<file path="config.mk">
export PLATFORM = ihp-sg13g2
export DESIGN_NAME = tx_framer
export DESIGN_NICKNAME = d
export VERILOG_FILES = /design/src/rtl/tx_framer.sv
export SDC_FILE = /design/constraint.sdc
export NUM_CORES = 1
export LEC_CHECK = 0
export BUFFER_PORTS_ARGS = -buffer_cell sg13g2_buf_2
export CAP_MARGIN = 15
export CORE_MARGIN = 20
export CORE_UTILIZATION = 45
export DETAILED_ROUTE_END_ITERATION = 10
export MAX_ROUTING_LAYER = Metal4
export PLACE_DENSITY = 0.67
export REMOVE_ABC_BUFFERS = 1
export SLEW_MARGIN = 15
export SYNTH_ARGS = -nofsm -noshare
export SYNTH_HDL_FRONTEND = slang
export SYNTH_SLANG_ARGS = --single-unit
</file>
<file path="constraint.sdc">
create_clock -name clk -period 3.55 [get_ports clk]
set_input_delay 0.355 -clock clk [delete_from_list [all_inputs] [get_ports clk]]
set_output_delay 0.355 -clock clk [all_outputs]
set_load 0.05 [all_outputs]
</file>
<file path="src/rtl/tx_framer.sv">
// tx_framer: frames upstream FIFO bytes onto a byte-wide transmit interface.
// A frame goes out as a run of 0x55 preamble bytes, one 0xD5 start byte,
// the payload, and then an enforced idle gap. The frame is aborted into a
// flush when the FIFO underruns or the link drops. Both counters wrap
// modulo 2^16.
module tx_framer #(
  parameter int P_PREAMBLE_LEN = 7,
  parameter int P_IFG_CYCLES   = 12
) (
  input  logic        clk,
  input  logic        reset,
  input  logic        link_sync,
  input  logic [8:0]  fifo_data_i,
  input  logic        fifo_empty_i,
  output logic        fifo_rd_o,
  output logic [7:0]  tx_data,
  output logic        tx_ctrl,
  output logic        busy_o,
  output logic [15:0] tx_frames_o,
  output logic [15:0] drop_frames_o
);

  localparam int CNT_W = 16;

  localparam logic [7:0] C_PREAMBLE = 8'h55;
  localparam logic [7:0] C_SFD      = 8'hD5;
  localparam logic [7:0] C_IDLE     = 8'h00;

  typedef enum logic [2:0] {
    ST_IDLE     = 3'd0,
    ST_PREAMBLE = 3'd1,
    ST_SFD      = 3'd2,
    ST_DATA     = 3'd3,
    ST_FLUSH    = 3'd4,
    ST_IFG      = 3'd5
  } state_t;

  state_t             state_r;
  state_t             state_s;
  logic [CNT_W-1:0]   cnt_r;
  logic [CNT_W-1:0]   cnt_s;
  logic [7:0]         tx_data_r;
  logic [7:0]         tx_data_s;
  logic               tx_ctrl_r;
  logic               tx_ctrl_s;
  logic [15:0]        tx_frames_r;
  logic [15:0]        drop_frames_r;
  logic               fifo_rd_s;
  logic               frame_done_s;
  logic               frame_drop_s;
  logic [7:0]         fifo_byte_s;
  logic               fifo_last_s;

  assign fifo_byte_s = fifo_data_i[8:1];
  assign fifo_last_s = fifo_data_i[0];

  // Next-state, next-output and pop decode. The transmit byte for cycle N+1
  // is chosen in cycle N, so each state drives what the wire shows next.
  always_comb begin
    state_s      = state_r;
    cnt_s        = cnt_r;
    tx_data_s    = C_IDLE;
    tx_ctrl_s    = 1'b0;
    fifo_rd_s    = 1'b0;
    frame_done_s = 1'b0;
    frame_drop_s = 1'b0;
    case (state_r)
      ST_IDLE: begin
        if (!fifo_empty_i) begin
          if (link_sync) begin
            // The first preamble byte leaves on the edge that sees the start.
            state_s   = (P_PREAMBLE_LEN > 1) ? ST_PREAMBLE : ST_SFD;
            cnt_s     = '0;
            tx_ctrl_s = 1'b1;
            tx_data_s = C_PREAMBLE;
          end else begin
            // No peer: the queued frame can never be sent, discard it.
            state_s = ST_FLUSH;
          end
        end else begin
          state_s = ST_IDLE;
        end
      end
      ST_PREAMBLE: begin
        if (!link_sync) begin
          state_s = ST_FLUSH;
        end else begin
          tx_ctrl_s = 1'b1;
          tx_data_s = C_PREAMBLE;
          // One preamble byte was already issued from IDLE.
          if (cnt_r == CNT_W'(P_PREAMBLE_LEN - 2)) begin
            state_s = ST_SFD;
            cnt_s   = '0;
          end else begin
            cnt_s = cnt_r + 16'd1;
          end
        end
      end
      ST_SFD: begin
        if (!link_sync) begin
          state_s = ST_FLUSH;
        end else begin
          tx_ctrl_s = 1'b1;
          tx_data_s = C_SFD;
          state_s   = ST_DATA;
        end
      end
      ST_DATA: begin
        if (link_sync && !fifo_empty_i) begin
          fifo_rd_s = 1'b1;
          tx_ctrl_s = 1'b1;
          tx_data_s = fifo_byte_s;
          if (fifo_last_s) begin
            frame_done_s = 1'b1;
            state_s      = ST_IFG;
            cnt_s        = '0;
          end else begin
            state_s = ST_DATA;
          end
        end else begin
          // Underrun or link loss: abort and drain the rest of the frame.
          state_s = ST_FLUSH;
        end
      end
      ST_FLUSH: begin
        if (!fifo_empty_i) begin
          fifo_rd_s = 1'b1;
          if (fifo_last_s) begin
            frame_drop_s = 1'b1;
            state_s      = ST_IFG;
            cnt_s        = '0;
          end else begin
            state_s = ST_FLUSH;
          end
        end else begin
          state_s = ST_FLUSH;
        end
      end
      ST_IFG: begin
        if (cnt_r == CNT_W'(P_IFG_CYCLES - 1)) begin
          state_s = ST_IDLE;
          cnt_s   = '0;
        end else begin
          cnt_s = cnt_r + 16'd1;
        end
      end
      default: begin
        state_s = ST_IDLE;
        cnt_s   = '0;
      end
    endcase
  end

  // State, counters and registered transmit outputs; reset wins over all.
  always_ff @(posedge clk) begin
    if (reset) begin
      state_r       <= ST_IDLE;
      cnt_r         <= '0;
      tx_data_r     <= C_IDLE;
      tx_ctrl_r     <= 1'b0;
      tx_frames_r   <= 16'h0000;
      drop_frames_r <= 16'h0000;
    end else begin
      state_r   <= state_s;
      cnt_r     <= cnt_s;
      tx_data_r <= tx_data_s;
      tx_ctrl_r <= tx_ctrl_s;
      if (frame_done_s) begin
        tx_frames_r <= tx_frames_r + 16'd1;
      end
      if (frame_drop_s) begin
        drop_frames_r <= drop_frames_r + 16'd1;
      end
    end
  end

  // The pop strobe must never fire while reset is held.
  assign fifo_rd_o     = fifo_rd_s & ~reset;
  assign tx_data       = tx_data_r;
  assign tx_ctrl       = tx_ctrl_r;
  assign busy_o        = (state_r != ST_IDLE);
  assign tx_frames_o   = tx_frames_r;
  assign drop_frames_o = drop_frames_r;

endmodule

</file>
Word-level counts from Yosys, hierarchy flattened. Cells that the tools add are included.

Logic and storage cells: 69. Output and inout port bits: 43. Memories kept: 0. ROM bits: 0. Latch bits: 0. Memory bits (writable): 0. Flip-flop bits (word level): 60. Bits of input ports: 13.

Bitwise gates (word level): 3. Mux-type cells: 36. Equal/unequal tests: 14. Add/subtract/negate cells: 3. Reductions and logical operators: 7. Div/mod/pow operators: 0. Shifts and indexed selects: 0. Multiply operators: 0. $lt $le $gt $ge: 0.

Operators by type and width (number): 16-bit two-way mux (8); 16-bit one-hot mux with 6 select lines (1); 16-bit by 1-bit adder with 16-bit output (second input constant) (3); 8-bit one-hot mux with 4 select lines (1); 3-bit two-way mux (9); 3-bit one-hot mux with 6 select lines (1); 16-bit by 3-bit == test with 1-bit output (second input constant) (1); 16-bit by 4-bit == test with 1-bit output (second input constant) (1); 8-bit two-way mux (2); 7-bit two-way mux (2); 2-bit inequality test (second input constant) (6); 1-bit two-way mux (10); 3-bit by 2-bit == test with 1-bit output (second input constant) (2); 3-bit == test (second input constant) (2); 6-bit AND reduction (1); 3-bit by 1-bit == test with 1-bit output (second input constant) (1); 3-bit logical NOT (1); 3-bit inequality test (second input constant) (1); 1-bit one-hot mux with 3 select lines (1); 3-bit nonzero test (1); 1-bit NOT (2); 1-bit one-hot mux with 2 select lines (1); 2-bit AND reduction (1); 2-bit OR reduction (1); other kinds (3) (3).

Longest topological paths before layout. Gate-level depths: netlist of the first run.

Word-level depth: 5. Mapped depth: 9. Depth with buffers taken out: 6.

Worst setup path after synthesis of the first run. No wires, ideal clock.

Path kind: register to register. Start point: reg tx_frames_r[3] (netlist: tx_frames_o[3]). End point: reg tx_frames_r[12] (netlist: tx_frames_o[12]). Data required time: 3.426 ns. Clock period less this slack: 1.424 ns. Library setup time: 0.124 ns. Buffers on the path: 0. Cell stages (with the launch flop): 7. Setup slack: 2.126 ns. Arrival: 1.300 ns. Path through: dfrbpq_1 and4_1 and4_1 nand4_1 nor3_1 xnor2_1 nor2_1.

Longest elaborated chain between the ends: 1.

RTL lines: start: declaration (RTL line 46) `logic [15:0] tx_frames_r;`; start signal: assignment (RTL line 169) `tx_frames_r <= tx_frames_r + 16'd1;`; 16-bit by 1-bit adder with 16-bit output (RTL line 169).

Every way passes these cells. A chain may end at the register's enable or synchronous reset.

Worst setup path after layout of the first run.
Start point: reg state_r[1]. End point: reg cnt_r[7].

Longest elaborated chain between the ends: 3. Elaborated cells on any way between the ends: 14. Those cells by class: eq/ne: 10; mux: 1; bitwise: 1; reduce/logical: 2.

RTL lines: start: declaration (RTL line 38) `state_t state_r;`; start signal: assignment (RTL line 164) `state_r <= state_s;`; 3-bit by 2-bit == test with 1-bit output, or another cell as far along (RTL line 67) `case (state_r)`; 2-bit inequality test (no line) or 1-bit NOT (tied branches); 6-bit AND reduction (no line); end signal: assignment (RTL line 165) `cnt_r <= cnt_s;`; end: declaration (RTL line 40) `logic [CNT_W-1:0] cnt_r;`.

Several ways; a longest one is shown, not always the timed one.

==> results.cfg, run 1 <==
[die]
dieArea_um2 = 22750
num_tap_cells = 0
die_y_um = 150.8
fp.dieW_um = 150.8
rows = 28
initial_core_util_pct = 47.30
io_pins = 56
core_area_um2 = 11680

[cts]
cts_resized = 0
htreeDepth = 4
clockBufferDepth = 2
cts_tree = done
clkSlewWorstSetupHoldPaths_ns = 0.03
cts_setup_buffers = 0
cts_buffers = 17
root_buffer = buf_4
clkSinkCount = 60
holdBufCountCts = 0
worstSkewPairLatency_ns = 0.32

[timing]
setup_tns_ns = 0
fin_crit_ns = 1.788
worst_slack_ns = 1.762
grt_setup_unrepaired = no
report.final.slew_viol_count = 0
fin_crit_sh_pct = 50.37
fin_skew_ns = 0.003683
hold_viol = 0
max_slew.worst_pin.slew_ns = 0.4143
slew_headroom_pct = 83.48
fmax_mhz = 559.3
drv_fanout = 1
setup_viol = 0

[final_layout]
final_area_um2 = 6853
layout_common_cells = nor2_1 (60), dfrbpq_1 (60), tiehi (60)
nNetsFinal = 474
syn_to_final_growth_pct = 24.00
antenna_cells = 0
utilization_pct = 58.65
drive_gt1_share_pct = 16.20

[route]
ant_nets = 0
vias = 2373
drt_wl_total_um = 9077
drc = 0
drtPass1Iterations = 4
via_per_inst = 5.125
first_iter_violations = 94
wl_per_cell_um = 19.60

[synthesis]
synth_ff_type = dfrbpq_1
yosysSeqAreaShare_pct = 53.19
netlist_instances = 326
yosys_warnings = 1
netlist_area_um2 = 5527
ys_ff_latch = 60
syn_avg_cell_area_um2 = 16.95
synth_cell_types = 30

[global_routing]
grt_pass1_vias = 2474
grt-ovfl-total = 0
grt_max_degree = 17
antenna_found_initial = 0
grt_usage_pct = 8.102
grt_first_pass_wirelength_um = 14750

[worst_setup_path]
worstRegToRegCells = 9
crit_path_end_kind = flop
endpoint = cnt_r[7]
critPathKind = reg2reg
worst_ep_arrival_time_ns = 1.99
cp_max_fo = 8
rrSetupSlack_ns = 1.76
cp-start-kind = flop
r2r-start = state_r[1]
reg2reg_to = cnt_r[7]
crit_required_ns = 3.75
crit_start = state_r[1]

[power]
powerDensity_nw_per_um2 = 224.6
ir_worst_vdd_mv = 2.814
p_leak_nw = 330.1

[run_status]
outcome = complete, but fails checks
failed_checks = max-fanout violations

[place]
routabilityCongestion = 0.5904
io_buffers = 55
dpl-instance-area_um2 = 6439
pre_cts_ws_ns = 1.689
hpwl_um = 7075

[job]
drv_cap = 0

[hold_path]
min_path_type = in2reg
==> area by class of cell <==
type	count	area, µm²
inverters	17	92.53
flip-flops and latches	60	2939
fillers	646	4832
multi-input cells	235	2364
clock inverters	4	21.77
clock buffers	17	391.9
repair buffers	70	607.8
tie cells	60	435.5
==> per-stage QoR <==
step           cells  hold slack [ns]  total power (W)
3_3_place_gp     442           0.3104         0.001020
3_5_place_dp     442           0.3151         0.001021
2_1_floorplan    372           0.2947        0.0009905
5_1_grt          463           0.1528         0.001594
4_1_cts          463           0.1593         0.001554
6_report         463           0.1777         0.001539
==> logic make-up after synthesis <==
family                    count (synthesis)  share of synthesized area, %
DFF                                      60                         53.19
buffers and inverters                    30                         3.907
xor gates and xnor gates                 46                         12.08
other                                     1                        0.1313
AOI/OAI and AO/OA                        25                         4.332
and+or+nand+nor                         164                         26.36
==> how the worst min path moves through the flow <==
stage	startpoint	endpoint	slack [ns]	cells after the start
4_1_cts	fifo_data_i[6]	tx_data[5]	0.16	2
3_3_place_gp	tx_frames_o[15]	tx_frames_o[15]	0.31	2
3_5_place_dp	tx_frames_o[15]	tx_frames_o[15]	0.32	2
5_1_grt	fifo_data_i[6]	tx_data[5]	0.15	2
2_1_floorplan	cnt_r[1]	cnt_r[1]	0.29	2
6_report	fifo_data_i[6]	tx_data[5]	0.18	2
==> cell usage after synthesis, types with 2 or more instances <==
master | n | area share, %
nor4_1 | 11 | 2.2
or4_1 | 2 | 0.53
a22oi_1 | 2 | 0.39
nand2_1 | 19 | 2.5
and3_1 | 3 | 0.69
a21oi_1 | 9 | 1.5
nand3_1 | 12 | 2.0
and2_1 | 8 | 1.3
nor3_1 | 15 | 2.5
and4_1 | 4 | 1.1
nor2b_1 | 7 | 1.1
nor2_1 | 60 | 7.9
nand2b_1 | 9 | 1.5
xor2_1 | 18 | 4.7
nor4_2 | 2 | 0.79
buf_1 | 8 | 1.1
o21ai_1 | 12 | 2.0
inv_1 | 17 | 1.7
nand4_1 | 8 | 1.6
dfrbpq_1 | 60 | 53
or2_1 | 2 | 0.33
buf_2 | 3 | 0.49
xnor2_1 | 28 | 7.4
==> power breakdown <==
| group | internal (W) | switching (W) |
|---|---|---|
| registers | 0.000927 | 0.00000355 |
| clock network | 0.000342 | 0.000185 |
| logic | 0.0000249 | 0.0000574 |
| total | 0.00129 | 0.000246 |
==> state kept, by name, summed over array words and instances, names as in the netlist <==
name and cells:
tx_data 8, tx_ctrl 1, drop_frames_o 16, state_r 3
cnt_r 16, tx_frames_o 16
==> worst max-delay path: stages (launching register included) <==
cell and delay, ns:
dfrbpq_1 0.18, buf_1 0.15, buf_1 0.16, a21oi_1 0.09
a221oi_1 0.39, buf_1 0.23, buf_1 0.20, nor4_1 0.10
xnor2_1 0.11, nor2_1 0.06
==> metal layers <==
metal	vias to the layer above	wire length, µm	track usage (%)
Metal1	1343	-	-
Metal3	18	3926	9.390
Metal2	1012	5058	14.53
Metal5	-	0	-
Metal4	0	91	0
Note: power is estimated with default switching activity, not from simulation.
==> inputs of run 2 (changes only) <==
--- a/config.mk
+++ b/config.mk
@@ -11,7 +11,7 @@
 export CORE_UTILIZATION = 45
 export DETAILED_ROUTE_END_ITERATION = 10
 export MAX_ROUTING_LAYER = Metal4
-export PLACE_DENSITY = 0.67
+export PLACE_DENSITY = 0.7
 export REMOVE_ABC_BUFFERS = 1
 export SLEW_MARGIN = 15
 export SYNTH_ARGS = -nofsm -noshare
==> constraint.sdc (replaced) <==
create_clock -name clk -period 1.6 [get_ports clk]
set_input_delay 0.16 -clock clk [delete_from_list [all_inputs] [get_ports clk]]
set_output_delay 0.16 -clock clk [all_outputs]
set_load 0.05 [all_outputs]
==> run 2 against run 1 <==
The flow still finishes with violations (max-fanout violations). Register-to-register slack got worse by 1.6 ns. Critical path depth shrank 1. Routed wire length increased by 0.75%. Clock skew grew 0.00061 ns. Clock power is 120% higher.
==> results.cfg, run 2 (synthesis results as in run 1) <==
[run_status]
outcome = complete, but fails checks
failed_checks = max-fanout violations

[timing]
max_slew.worst_pin.slew_ns = 0.3001
fin_crit_ns = 1.479
grt_setup_unrepaired = no
hold_viol = 0
fmax_mhz = 676.3
fin_crit_sh_pct = 92.42
setup_viol = 0
slew_headroom_pct = 88.03
drv_fanout = 1
fin_skew_ns = 0.004289
report.final.slew_viol_count = 0

[route]
drc = 0
drtPass1Iterations = 4
drt-metal2-wl_um = 4882
metal4_length_um = 74
dr.max_layer_used = Metal4
drt_wl_total_um = 9145
wl_metal3_um = 4188
ant_nets = 0
vias = 2434
via_per_inst = 5.135
wl_per_cell_um = 19.29
first_iter_violations = 76

[worst_setup_path]
r2r-start = state_r[1]
cp-start-kind = flop
path_cells = buf_2, nor2_1, buf_1, nand2_1, o21ai_1, inv_1, nor3_2, buf_4
worst_ep_arrival_time_ns = 1.32
cpLargestDelayFamily = buffers and inverters
reg2reg_to = cnt_r[7]
critPathKind = reg2out
rrSetupSlack_ns = 0.20
worstRegToRegCells = 7
crit_path_end_kind = output pin
max_stage_delay_ns = 0.19
cp_max_fo = 8
crit_start = state_r[0]
crit_required_ns = 1.44
cpMaxStageDelayCell = dfrbpq_1
critPathBufInv = 4
crit_cells = 8
endpoint = fifo_rd_o

[final_layout]
fillers = 629
utilization_pct = 59.94
nNetsFinal = 485
drive_gt1_share_pct = 16.46
fin_cells = 474
multi_input_area_um2 = 2371
layout_common_cells = nor2_1 (60), dfrbpq_1 (60), tiehi (60)
syn_to_final_growth_pct = 26.72
final_area_um2 = 7004
register_area_um2 = 2939
antenna_cells = 0

[global_routing]
grt-ovfl-total = 0
antenna_found_initial = 0
grt_max_degree = 17
grt_usage_pct = 8.233
grt_first_pass_wirelength_um = 15190
grt_pass1_vias = 2676

[die]
die_y_um = 150.8
initial_core_util_pct = 47.30
rows = 28
num_tap_cells = 0
core_area_um2 = 11680
io_pins = 56
fp.dieW_um = 150.8
dieArea_um2 = 22750

[power]
finalPower_w = 0.003434
ir_worst_vdd_mv = 4.552
p_leak_nw = 324.4
powerDensity_nw_per_um2 = 490.4

[cts]
root_buffer = buf_4
clkSinkCount = 60
cts_buffers = 17
clkSlewWorstSetupHoldPaths_ns = 0.03
htreeDepth = 4
cts_tree = done
clockBufferDepth = 2
worstSkewPairLatency_ns = 0.33

[place]
io_buffers = 55
dpl-instance-area_um2 = 6461
hpwl_um = 7071
routabilityCongestion = 0.6115
dp.cells = 445

[job]
drv_cap = 0

[hold_path]
min_path_type = in2reg
-- run 2: cell count changes in the layout (fill, tap and decap cells not counted), sizes merged --
cell	before	now
buf	87	92
dlygate4sd3	0	6
-- run 2: how the worst min path moves through the flow --
stage	start	end	slack, ns	cells past startpoint
final	fifo_data_i[1]	tx_data[0]	0.01	3
after global routing	fifo_data_i[1]	tx_data[0]	0.009	3
after CTS	fifo_data_i[1]	tx_data[0]	0.003	3
after detailed placement	cnt_r[15]	cnt_r[15]	0.31	2
after global placement	fifo_data_i[6]	tx_data[5]	0.31	2
after floorplan	reset	cnt_r[1]	0.21	1
-- run 2: final cells by class --
type / count / share of cell area, %
multi-input cells: 235 / 33.86
flip-flops and latches: 60 / 41.97
inverters: 17 / 1.321
clock inverters: 4 / 0.3109
repair buffers: 81 / 10.73
clock buffers: 17 / 5.596
tie cells: 60 / 6.218
-- run 2: through the flow --
| stage | worst slack [ns] | TNS (ns) | hold WS [ns] |
|---|---|---|---|
| CTS | 0.002193 | 0 | 0.003250 |
| finish | 0.1213 | 0 | 0.01458 |
| global placement | 0.1585 | 0 | 0.3118 |
| detailed placement | 0.1500 | 0 | 0.3103 |
| global route | 0.01253 | 0 | 0.008629 |
| floorplan | -0.1857 | -2.414 | 0.2127 |
-- run 2: metal layers --
layer | global-route usage [%] | vias up
Metal2 | 14.53 | 1041
Metal5 | - | -
Metal1 | - | 1370
Metal4 | 0 | 0
Metal3 | 9.723 | 23
-- run 2: power by group --
group | switching [W] | internal (W)
Clock | 0.000414 | 0.000759
Sequential | 0.00000822 | 0.00206
Combinational | 0.000130 | 0.0000670
Total | 0.000553 | 0.00288
-- run 2: timing repair --
action	in CTS	in global routing
endpoints found under the setup margin	0	2
hold buffers	6	0
setup buffers	0	2
gates resized for setup	0	3
hold endpoints to repair	6	0
-- run 2: tightest hold or removal path, delay by kind of cell --
kind                   cells  cell delay, ns
buffers and inverters      1            0.06
AOI/OAI and AO/OA          1            0.05
and+or+nand+nor            1            0.04
==> inputs of run 3 (changes only) <==
--- a/config.mk
+++ b/config.mk
@@ -10,6 +10,7 @@
 export CORE_MARGIN = 20
 export CORE_UTILIZATION = 45
 export DETAILED_ROUTE_END_ITERATION = 10
+export HOLD_SLACK_MARGIN = 0.05
 export MAX_ROUTING_LAYER = Metal4
 export PLACE_DENSITY = 0.7
 export REMOVE_ABC_BUFFERS = 1
==> run 3 against run 2 <==
The run still ends with max-fanout violations unresolved. Utilization up 0.28 points. Worst setup slack about the same. Maximum frequency barely moved. Combinational power about the same. Clock skew is essentially flat. Hold slack improved by 0.086 ns. First-iteration DRC count down 1.3%. Highest routed layer unchanged.
==> results.cfg, run 3 (synthesis results as in run 1) <==
[route]
wl_per_cell_um = 19.31
drtPass1Iterations = 4
wl_metal3_um = 4206
vias = 2448
first_iter_violations = 75
drt_wl_total_um = 9193
metal4_length_um = 74
drc = 0
ant_nets = 0
via_per_inst = 5.143
drt-metal2-wl_um = 4912

[cts]
clockBufferDepth = 2
htreeDepth = 4
clkSlewWorstSetupHoldPaths_ns = 0.03
worstSkewPairLatency_ns = 0.33
cts_tree = done
clkSinkCount = 60
cts_buffers = 17
root_buffer = buf_4

[final_layout]
layout_common_cells = nor2_1 (60), dfrbpq_1 (60), tiehi (60)
syn_to_final_growth_pct = 27.31
final_area_um2 = 7036
drive_gt1_share_pct = 16.39
antenna_cells = 0
nNetsFinal = 487
fillers = 629

[worst_setup_path]
critPathBufInv = 4
crit_required_ns = 1.44
cpMaxStageDelayCell = dfrbpq_1
path_cells = buf_2, nor2_1, buf_1, nand2_1, o21ai_1, inv_1, nor3_2, buf_4
cp-start-kind = flop
cp_max_fo = 8
crit_cells = 8
worstRegToRegCells = 7
critPathKind = reg2out
crit_path_end_kind = output pin
max_stage_delay_ns = 0.19
cpLargestDelayFamily = buffers and inverters
worst_ep_arrival_time_ns = 1.32

[place]
routabilityCongestion = 0.6115
hpwl_um = 7071
dpl-instance-area_um2 = 6461
io_buffers = 55

[die]
num_tap_cells = 0
core_area_um2 = 11680
fp.dieW_um = 150.8
die_y_um = 150.8
dieArea_um2 = 22750
rows = 28
initial_core_util_pct = 47.30
io_pins = 56

[timing]
hold_viol = 0
slew_headroom_pct = 88.03
fmax_mhz = 676.3
setup_tns_ns = 0
fin_crit_ns = 1.479
fin_crit_sh_pct = 92.42
drv_fanout = 1
max_slew.worst_pin.slew_ns = 0.3001
fin_skew_ns = 0.004355
setup_viol = 0
report.final.slew_viol_count = 0
grt_setup_unrepaired = no

[global_routing]
grt_max_degree = 17
grt_pass1_vias = 2689
grt-ovfl-total = 0
antenna_found_initial = 0
grt_first_pass_wirelength_um = 15290
grt_usage_pct = 8.283

[power]
finalPower_w = 0.003438
powerDensity_nw_per_um2 = 488.6
ir_worst_vdd_mv = 4.552
p_leak_nw = 322.8

[run_status]
outcome = complete, but fails checks
failed_checks = max-fanout violations

[hold_path]
min_path_type = in2reg
holdPathStages = 4

[job]
drv_cap = 0
[run 3: changes by cell type in the layout (fill, tap and decap cells not counted)]
cell | previous run | this run
dlygate4sd3_1 | 6 | 8
[run 3: power by group]
part           internal [W]  switching (W)  total (W)
clock network      0.000759       0.000414    0.00117
logic             0.0000696       0.000131   0.000200
registers           0.00206     0.00000827    0.00206
[run 3: metrics by stage]
stage               setup WS, ns  cells  utilization (%)  hold WS (ns)
detailed placement        0.1500    445            55.30        0.3103
finish                    0.1213    476            60.22        0.1003
global route             0.01253    476            60.22       0.09198
CTS                     0.002193    474            59.95       0.08627
floorplan                -0.1857    372                -        0.2127
global placement          0.1585    445            55.30        0.3118
[run 3: what timing repair did]
action | 4_1_cts | 5_1_grt
setup buffers | 0 | 2
hold buffers | 8 | 0
resized for setup | 0 | 3
endpoints found under the setup margin | 0 | 2
endpoints found under the hold margin | 9 | 0
[run 3: routing by layer]
layer   share of wire, %  GRT usage (%)  vias to the layer above
Metal3                46          9.755                       23
Metal4              0.80              0                        0
Metal1                 -              -                     1374
Metal2                53          14.66                     1051
Metal5                 0              -                        -
[run 3: final timing paths]
| check | start | to | slack [ns] |
|---|---|---|---|
| worst max register to register | state_r[1] | cnt_r[7] | 0.20 |
| worst min register to register | cnt_r[15] | cnt_r[15] | 0.32 |
| worst min-delay path | fifo_data_i[8] | tx_data[7] | 0.10 |
| worst max-delay path | state_r[0] | fifo_rd_o | 0.12 |
[run 3: final cells by class]
type / count / area [µm²] / area share, %
tie: 60 / 435.5 / 6.189
multi-input combinational: 235 / 2371 / 33.70
clock buffer: 17 / 391.9 / 5.570
sequential: 60 / 2939 / 41.77
inverter: 17 / 92.53 / 1.315
timing repair buffer: 83 / 783.8 / 11.14
clock inverter: 4 / 21.77 / 0.3094
[run 3: worst reg2reg max path, delay by kind of cell, from the launching register on]
| family | cells | stage delay, ns |
|---|---|---|
| AOI/OAI and AO/OA | 2 | 0.38 |
| xor gates and xnor gates | 1 | 0.11 |
| buffers and inverters | 2 | 0.37 |
| DFF | 1 | 0.25 |
| and+or+nand+nor | 2 | 0.15 |
